File: src/rtl/mem_arbiter_pkg.sv
// mem_arbiter_pkg
//   Shared constants for the two-client backing-memory arbiter:
//   line width, FSM state encodings, grant encodings, client bit
//   positions in the request/winner vectors, and the arbitration mode.
//
//   Build option: define MEM_ARB_ROUND_ROBIN_EN to make the IDLE picker
//   alternate between the two caches under contention. Left undefined,
//   the dcache always wins.
package mem_arbiter_pkg;

  localparam int MEMORY_WIDTH = 32;

  typedef enum logic [1:0] {
    ARB_IDLE  = 2'd0,
    ARB_WRITE = 2'd1,
    ARB_READ  = 2'd2,
    ARB_DONE  = 2'd3
  } arb_state_e;

  typedef enum logic [1:0] {
    GNT_NONE = 2'd0,
    GNT_I    = 2'd1,
    GNT_D    = 2'd2
  } arb_gnt_e;

  // Bit positions of each client in the request / winner vectors.
  localparam int CLI_I = 0;
  localparam int CLI_D = 1;

`ifdef MEM_ARB_ROUND_ROBIN_EN
  localparam bit RR_ENABLE = 1'b1;
`else
  localparam bit RR_ENABLE = 1'b0;
`endif

endpackage

File: src/rtl/mem_arb_pick.sv
// mem_arb_pick
//   Combinational two-way picker for the memory arbiter.
//
//   Ports:
//     req_i      [1:0]  per-client request (bit CLI_I icache, bit CLI_D dcache)
//     rr_last_i         client served at the last DONE (1 = dcache)
//     win_o      [1:0]  one-hot winner, all zero when nobody requests
//
//   Parameter ROUND_ROBIN selects alternation under contention; when 0
//   the dcache wins every tie and rr_last_i has no effect.
module mem_arb_pick
  import mem_arbiter_pkg::*;
#(
  parameter bit ROUND_ROBIN = 1'b0
) (
  input  logic [1:0] req_i,
  input  logic       rr_last_i,
  output logic [1:0] win_o
);

  always_comb begin
    win_o = req_i;
    if (req_i == 2'b11) begin
      win_o = 2'b00;
      // On a tie, the client that was not served last gets the port.
      if (ROUND_ROBIN && rr_last_i) begin
        win_o[CLI_I] = 1'b1;
      end else begin
        win_o[CLI_D] = 1'b1;
      end
    end
  end

endmodule

File: src/rtl/mem_arbiter.sv
// mem_arbiter
//   Shares one backing-memory port between the icache (i_*) and the
//   dcache (d_*). Each client uses a split write/read level request with
//   a one-cycle ack pulse; the arbiter forwards the granted client's
//   transaction downstream (mem_*) and returns ack and read data to that
//   client only. A client asking for write and read together gets the
//   write first and the read chained straight after it (evict+fill),
//   with no chance for the other client to slip in between.
//
//   Ports:
//     clk, reset            clock; synchronous active-low reset
//     i_write_*/i_read_*    icache request/ack/data
//     d_write_*/d_read_*    dcache request/ack/data
//     mem_write_*/mem_read_* downstream request/ack/data
//
//   Build option: MEM_ARB_ROUND_ROBIN_EN (see mem_arbiter_pkg).
//
//   state | meaning
//   IDLE  | no grant; pick a winner among requesting clients
//   WRITE | mem_write_req high, waiting for mem_write_ack
//   READ  | mem_read_req high, waiting for mem_read_ack
//   DONE  | turnaround; ack pulse to the granted client
module mem_arbiter
  import mem_arbiter_pkg::*;
#(
  parameter int WIDTH = MEMORY_WIDTH
) (
  input  logic             clk,
  input  logic             reset,

  input  logic             i_write_req,
  input  logic [31:0]      i_write_addr,
  input  logic [WIDTH-1:0] i_write_data,
  output logic             i_write_ack,
  input  logic             i_read_req,
  input  logic [31:0]      i_read_addr,
  output logic [WIDTH-1:0] i_read_data,
  output logic             i_read_ack,

  input  logic             d_write_req,
  input  logic [31:0]      d_write_addr,
  input  logic [WIDTH-1:0] d_write_data,
  output logic             d_write_ack,
  input  logic             d_read_req,
  input  logic [31:0]      d_read_addr,
  output logic [WIDTH-1:0] d_read_data,
  output logic             d_read_ack,

  output logic             mem_write_req,
  output logic [31:0]      mem_write_addr,
  output logic [WIDTH-1:0] mem_write_data,
  input  logic             mem_write_ack,
  output logic             mem_read_req,
  output logic [31:0]      mem_read_addr,
  input  logic [WIDTH-1:0] mem_read_data,
  input  logic             mem_read_ack
);

  arb_state_e       state_q;
  arb_gnt_e         grant_q;
  logic             rr_last_q;
  logic             was_write_q;

  logic             mem_write_req_q;
  logic [31:0]      mem_write_addr_q;
  logic [WIDTH-1:0] mem_write_data_q;
  logic             mem_read_req_q;
  logic [31:0]      mem_read_addr_q;

  logic             i_write_ack_q;
  logic             i_read_ack_q;
  logic             d_write_ack_q;
  logic             d_read_ack_q;
  logic [WIDTH-1:0] i_read_data_q;
  logic [WIDTH-1:0] d_read_data_q;

  logic [1:0]       cli_req;
  logic [1:0]       win;

  assign cli_req[CLI_I] = i_write_req | i_read_req;
  assign cli_req[CLI_D] = d_write_req | d_read_req;

  mem_arb_pick #(
    .ROUND_ROBIN (RR_ENABLE)
  ) u_pick (
    .req_i     (cli_req),
    .rr_last_i (rr_last_q),
    .win_o     (win)
  );

  // Request fields of the IDLE winner.
  logic             sel_d;
  logic             sel_wr_req;
  logic [31:0]      sel_wr_addr;
  logic [WIDTH-1:0] sel_wr_data;
  logic [31:0]      sel_rd_addr;

  assign sel_d       = win[CLI_D];
  assign sel_wr_req  = sel_d ? d_write_req  : i_write_req;
  assign sel_wr_addr = sel_d ? d_write_addr : i_write_addr;
  assign sel_wr_data = sel_d ? d_write_data : i_write_data;
  assign sel_rd_addr = sel_d ? d_read_addr  : i_read_addr;

  // Read request of the client currently holding the grant, used to
  // chain the fill after its eviction.
  logic             gnt_d;
  logic             gnt_rd_req;
  logic [31:0]      gnt_rd_addr;

  assign gnt_d       = (grant_q == GNT_D);
  assign gnt_rd_req  = gnt_d ? d_read_req  : i_read_req;
  assign gnt_rd_addr = gnt_d ? d_read_addr : i_read_addr;

  always_ff @(posedge clk) begin
    if (!reset) begin
      state_q          <= ARB_IDLE;
      grant_q          <= GNT_NONE;
      rr_last_q        <= 1'b0;
      was_write_q      <= 1'b0;
      mem_write_req_q  <= 1'b0;
      mem_write_addr_q <= '0;
      mem_write_data_q <= '0;
      mem_read_req_q   <= 1'b0;
      mem_read_addr_q  <= '0;
      i_write_ack_q    <= 1'b0;
      i_read_ack_q     <= 1'b0;
      d_write_ack_q    <= 1'b0;
      d_read_ack_q     <= 1'b0;
      i_read_data_q    <= '0;
      d_read_data_q    <= '0;
    end else begin
      // Client acks live for the DONE cycle only.
      i_write_ack_q <= 1'b0;
      i_read_ack_q  <= 1'b0;
      d_write_ack_q <= 1'b0;
      d_read_ack_q  <= 1'b0;

      case (state_q)
        ARB_IDLE: begin
          if (win != 2'b00) begin
            grant_q <= sel_d ? GNT_D : GNT_I;
            // A pending write always goes before the same client's read.
            if (sel_wr_req) begin
              mem_write_req_q  <= 1'b1;
              mem_write_addr_q <= sel_wr_addr;
              mem_write_data_q <= sel_wr_data;
              was_write_q      <= 1'b1;
              state_q          <= ARB_WRITE;
            end else begin
              mem_read_req_q   <= 1'b1;
              mem_read_addr_q  <= sel_rd_addr;
              was_write_q      <= 1'b0;
              state_q          <= ARB_READ;
            end
          end
        end

        ARB_WRITE: begin
          if (mem_write_ack) begin
            mem_write_req_q <= 1'b0;
            state_q         <= ARB_DONE;
            if (gnt_d) begin
              d_write_ack_q <= 1'b1;
            end else begin
              i_write_ack_q <= 1'b1;
            end
          end
        end

        ARB_READ: begin
          if (mem_read_ack) begin
            mem_read_req_q <= 1'b0;
            state_q        <= ARB_DONE;
            if (gnt_d) begin
              d_read_data_q <= mem_read_data;
              d_read_ack_q  <= 1'b1;
            end else begin
              i_read_data_q <= mem_read_data;
              i_read_ack_q  <= 1'b1;
            end
          end
        end

        ARB_DONE: begin
          rr_last_q <= gnt_d;
          // Fill straight after the eviction, keeping the grant.
          if (was_write_q && gnt_rd_req) begin
            mem_read_req_q  <= 1'b1;
            mem_read_addr_q <= gnt_rd_addr;
            was_write_q     <= 1'b0;
            state_q         <= ARB_READ;
          end else begin
            grant_q <= GNT_NONE;
            state_q <= ARB_IDLE;
          end
        end

        default: begin
          state_q <= ARB_IDLE;
        end
      endcase
    end
  end

  assign mem_write_req  = mem_write_req_q;
  assign mem_write_addr = mem_write_addr_q;
  assign mem_write_data = mem_write_data_q;
  assign mem_read_req   = mem_read_req_q;
  assign mem_read_addr  = mem_read_addr_q;

  assign i_write_ack    = i_write_ack_q;
  assign i_read_ack     = i_read_ack_q;
  assign d_write_ack    = d_write_ack_q;
  assign d_read_ack     = d_read_ack_q;
  assign i_read_data    = i_read_data_q;
  assign d_read_data    = d_read_data_q;

endmodule

File: config.mk
export PLATFORM = asap7
export DESIGN_NAME = mem_arbiter
export DESIGN_NICKNAME = d
export VERILOG_FILES = /design/src/rtl/mem_arbiter_pkg.sv /design/src/rtl/mem_arb_pick.sv /design/src/rtl/mem_arbiter.sv
export SDC_FILE = /design/constraint.sdc
export NUM_CORES = 1
export LEC_CHECK = 0
export ABC_AREA = 1
export BUFFER_PORTS_ARGS = -buffer_cell BUFx4_ASAP7_75t_R
export CAP_MARGIN = 0
export CELL_PAD_IN_SITES_DETAIL_PLACEMENT = 0
export CELL_PAD_IN_SITES_GLOBAL_PLACEMENT = 2
export CORE_UTILIZATION = 31
export CORNER = TC
export CTS_CLUSTER_SIZE = 40
export DETAILED_ROUTE_END_ITERATION = 6
export PLACE_DENSITY = 0.85
export SLEW_MARGIN = 20
export SYNTH_ARGS = -nofsm -noshare
export SYNTH_HDL_FRONTEND = slang
export SYNTH_SLANG_ARGS = --single-unit
File: constraint.sdc
# times in ps, capacitances in fF
create_clock -name clk -period 555 [get_ports clk]
set_input_delay 111 -clock clk [delete_from_list [all_inputs] [get_ports clk]]
set_output_delay 111 -clock clk [all_outputs]
set_load 0.5 [all_outputs]
== Word level (Yosys, flattened, before mapping) ==
Cells that the tools add are included.
Cells by class
  mux-type cells: 36
  div/mod/pow operators: 0
  reduce and logical (&&, ||, !) cells: 17
  equal/unequal tests: 12
  shifts and indexed selects: 0
  order comparisons: 0
  $mul: 0
  bitwise operators: 3
  add/subtract/negate cells: 0
Operators with widths (number)
  $mux 32: 7
  $pmux 32 s2: 1
  $reduce_and 3->1: 8
  $mux 2: 9
  $mux 1: 14
  $ne 2x2->1 const B: 7
  $eq 2x2->1 const B: 4
  $pmux 2 s4: 1
  $reduce_and 4->1: 2
  $reduce_bool 2->1: 3
  $reduce_and 5->1: 1
  $pmux 1 s2: 2
  $pmux 2 s2: 1
  $pmux 1 s3: 1
  $reduce_bool 3->1: 1
  $eq 2x1->1 const B: 1
  $logic_not 2->1: 1
  $or 1x1->1: 2
  $logic_and 1x1->1: 1
  $not 1->1: 1
Word-level totals
  memory bits (writable): 0
  bits in read-only memories: 0
  memories kept: 0
  output and inout port bits: 166
  bits in latches: 0
  flip-flop bits (word level): 171

== Logic depth before layout (Yosys ltp) ==
  depth in word-level cells: 7
  mapped depth: 9
  gate-level depth less buffers: 8

== By module ==
A second synthesis with hierarchy kept.
Second synthesis, totals
  cell total of the unflattened synthesis: 1069
  area, all modules: 126.554 sq um
Modules (own cells, without submodules)
  mem_arbiter: area each 126.277 sq um, times used 1, seq. area each 50.155 sq um, cells each 1066
  mem_arb_pick: area each 0.277 sq um, times used 1, seq. area each 0.000 sq um, cells each 3

== Worst setup path before layout ==
Ideal clock, no wire load.
  kind: input port to flip-flop
  start point: in d_read_req
  end point: reg mem_read_addr_q[1] (netlist: mem_read_addr[1])
  data required time: 533.4 ps
  library setup time: 21.6 ps
  cell stages on the path: 8
  arrival: 265.7 ps
  setup slack: 267.7 ps
  path through: INVx1 -> AO21x1 -> NAND2x2 -> INVx2 -> AOI21x1 -> BUFx3 -> NAND2x1 -> AOI21x1
Between the ends
  longest elaborated chain between the ends: 7
RTL lines
  start, declared: RTL line mem_arbiter.sv:44  | input logic d_read_req,
  $or 1x1->1: RTL line mem_arbiter.sv:81  | assign cli_req[CLI_D] = d_write_req | d_read_req;
  $eq 2x2->1: RTL line mem_arb_pick.sv:23  | if (req_i == 2'b11) begin
  $mux 2: RTL line mem_arb_pick.sv:23
  $mux 32: RTL line mem_arbiter.sv:102  | assign sel_rd_addr = sel_d ? d_read_addr : i_read_addr;
  $mux 32: RTL line mem_arbiter.sv:143  | if (sel_wr_req) begin
  $mux 32: RTL line mem_arbiter.sv:140  | if (win != 2'b00) begin
  $pmux 32 s2: RTL line mem_arbiter.sv:138  | case (state_q)
  end signal, assigned: RTL line mem_arbiter.sv:151  | mem_read_addr_q <= sel_rd_addr;
  end signal, assigned: RTL line mem_arbiter.sv:189  | mem_read_addr_q <= gnt_rd_addr;
  end, declared: RTL line mem_arbiter.sv:68  | logic [31:0] mem_read_addr_q;
Parallel ways exist; a longest one is shown, timed or not. The select of a mux whose other input is x is not followed.
A chain may end at the register's enable or synchronous reset.

== Worst setup path in the final report ==
  start point: reg state_q[1]
  end point: reg d_read_data_q[14] (netlist: d_read_data[14])
Between the ends
  longest elaborated chain between the ends: 2
RTL lines
  start, declared: RTL line mem_arbiter.sv:59  | arb_state_e state_q;
  start signal, assigned: RTL line mem_arbiter.sv:116  | state_q <= ARB_IDLE;
  start signal, assigned: RTL line mem_arbiter.sv:148  | state_q <= ARB_WRITE;
  start signal, assigned: RTL line mem_arbiter.sv:153  | state_q <= ARB_READ;
  $eq 2x2->1: RTL line mem_arbiter.sv:138
  $reduce_and 3->1 (no source line)
  end signal, assigned: RTL line mem_arbiter.sv:175  | d_read_data_q <= mem_read_data;
  end, declared: RTL line mem_arbiter.sv:75  | logic [WIDTH-1:0] d_read_data_q;
No other way between the ends.

==> reports/qor.csv <==
metric,value,unit
status,"finished, final reports clean",
Internal Power,960,uW
RSZ-0062 raised after global routing,false,
setup TNS,0,ps
Mapped Nets,1286,
Layout Area Growth over Synthesis,38.1,%
"Seq/Total Area, Yosys",0.400,
wire per inst,2.18,um
Min-Delay Path Class,in2reg,
Die Y,22.0,um
M2 wire length,1.25,mm
YS warnings,1,
nets,1643,
M4 WL,362,um
Compound-Gate Fraction of Synth Area,0.337,
Initial Utilization,0.316,
switch share,0.297,
CTS tree,built,
Die Width,22.0,um
Pre-Repair DR Iteration Count,2,
Vias/cell,6.37,
Port-buffer cells,397,
"Reg clk slew, reported paths",19,ps
Overflow after GRT,0,
reported max-cap violation count,0,
first-pass GRT wire length,5.15,mm
CTS Hold Bufs,0,
Placed Area,165,um^2
post-cts sizing count,0,
"Core Util, Final",0.437,
Slew headroom,0.239,
fmax,2910,MHz
part of the power in the clock network,0.270,
#FFs+latches synth,171,
vias in the first global route,9688,
CP peak stage delay,70,ps
H-tree depth reported by CTS,4,
CP cell instances,INVx1 -> AND3x1 -> NAND2x1 -> BUFx3 -> NAND2x1 -> OA211x2,
CP arrival,414,ps
total CTS buffers,17,
clock latency on the worst-skew pair,87,ps
Final Hold Fails,0,
"Slew Viols, Final",0,
Leakage,0.177,uW
combinational power share,0.366,
fin area,172,um^2
via count,9995,
"Max FO, Critical Path",65,
row count,73,
Simple-Gate Fraction of Synth Area,0.139,
pin count of the biggest net entering global routing,98,
area share of fa/ha/maj cells after synthesis,0,
Tcrit/Tclk final,0.619,
HPWL Detailed,2.58,mm
layout cell share with drive strength beyond 1,0.525,
full die area,486,um^2
Power Dens Cells,7940,mW/mm^2
Mapped Area,125,um^2
Reg power frac,0.364,
syn_area_per_cell,0.118,um^2
# fillers,2078,
CP most frequent cell,NAND2x1,
Worst VDD drop,0.00293,V
IO Pins,398,
# DRC,0,
XOR/XNOR Fraction of Synth Area,0,
Syn Inst Count,1054,
register area,49.9,um^2
# Post-CTS Setup Buffers,0,
Crit Path Class,reg2reg,
Final min period,343,ps
M3 wire length,1.50,mm
final WL,3.42,mm
diode count,0,
Setup crit start kind,register,
All-Layer GR Usage,0.0846,
clk buf depth,2,
largest family of logic cells by synthesized area,compound AO/OA/AOI/OAI gates,
Psw,405,uW
synth unique cells,21,
Core Box Area,394,um^2
initial DRC count,125,
CP endpoint kind,register,
CP max-delay cell,DFFHQNx1,
Worst EP required,626,ps
Routed Antenna Nets,0,
Multi-input gate area,59.3,um^2
Setup Skew,6.56,ps
clock root buffer,BUFx4,
GPL Wtd Cong,0.546,
Synth area leaders,"DFFHQNx1 (40%), OA21x2 (16%), INVx1 (7.3%), NAND2x1 (7.3%), OAI21x1 (6.2%)",
CTS Sinks,171,
"area leader, netlist",DFFHQNx1,
post-synth top area share,0.400,
Final Setup Violations,0,
worst-margin pin slew,243,ps
-- sequential cells by signal, indices dropped and copies added (netlist names), 2 cells and up --
name	flops
d_read_data	32
i_read_data	32
mem_read_addr	32
mem_write_addr	32
mem_write_data	32
grant_q	2
state_q	2
-- final timing paths --
path | startpoint | end | slack [ps] | cells after the start
worst min register to register | mem_read_req$_SDFFE_PN0P_ | mem_read_req$_SDFFE_PN0P_ | 53 | 1
worst min-delay path | mem_write_ack | i_write_ack$_SDFF_PN0_ | 51 | 2
worst max-delay path | state_q[1]$_SDFFE_PN0P_ | d_read_data[14]$_SDFFE_PN0P_ | 212 | 6
worst max register to register | state_q[1]$_SDFFE_PN0P_ | d_read_data[14]$_SDFFE_PN0P_ | 212 | 6
-- logic make-up after synthesis --
group / count (synthesis)
simple gates: 193
flops: 171
buf+inv: 289
compound gates: 401
-- metal layers --
layer / global-route usage / share of wire / up-vias
M2: 0.172 / 0.37 / 5099
M6: 0 / 0 / 0
M3: 0.158 / 0.44 / 576
M1: - / - / 4044
M4: 0.0432 / 0.11 / 274
M5: 0.0445 / 0.091 / 2
M7: 0 / 0 / -
-- Yosys cell counts --
cell type and number:
OA21x2 193, BUFx6f 3, AO21x1 68, INVx1 209
BUFx2 56, NAND3x1 3, NAND2x2 1, OAI21x1 66
AND2x2 66, AND4x1 2, AND3x1 3, NOR2x2 3
NOR2x1 7, AOI21x1 42, OA211x2 32, NAND2x1 104
BUFx3 16, OR3x1 3, OR2x2 1, DFFHQNx1 171
INVx2 5
-- area by class of cell --
class / count / area share
sequential: 171 / 0.290
clock buffer: 25 / 0.0325
inverter: 214 / 0.0551
clock inverter: 7 / 0.00534
timing repair buffer: 413 / 0.247
multi-input combinational: 594 / 0.345
tap: 146 / 0.0248
-- power by group through the flow --
stage               clock network (uW)  logic, uW  registers, uW
floorplan                            0        331            509
global placement                     0        506            511
detailed placement                   0        506            511
CTS                                376        508            497
global route                       386        530            499
finish                             368        501            497
-- per-stage QoR --
stage | hold WS, ps | cells | worst slack (ps) | power (uW)
floorplan | 51.3 | 1054 | 268 | 840
global placement | 53.6 | 1536 | 182 | 1020
detailed placement | 54.0 | 1536 | 183 | 1020
CTS | 47.3 | 1568 | 209 | 1380
global route | 43.8 | 1570 | 201 | 1410
finish | 51.3 | 1570 | 212 | 1370
-- cells in the final DEF (no fill, tap or decap) --
cell,instances
AND2x2,66
DFFHQNx1,171
AND4x1,2
NOR2x1,7
INVx3,3
OAI21x1,66
NOR2x2,3
BUFx24,4
BUFx2,2
INVx1,207
OR3x1,3
CKINVDCx6p67,1
AOI21x1,42
NAND3x1,3
BUFx4f,1
OR2x2,1
BUFx6f,3
OA21x2,193
BUFx10,17
BUFx16f,2
NAND2x2,1
NAND2x1,104
BUFx4,398
INVx6,1
INVx5,3
AO21x1,68
AND3x1,3
OA211x2,32
BUFx3,11
INVx2,6
-- critical path, delay by kind of cell, from the launching register on --
kind                   cells  cell delay [ps]
flip-flops                 1               70
AND/OR/NAND/NOR            3               89
buffers and inverters      2               85
AO/OA/AOI/OAI              1               32
No activity file was read; power rests on OpenSTA's default activity.
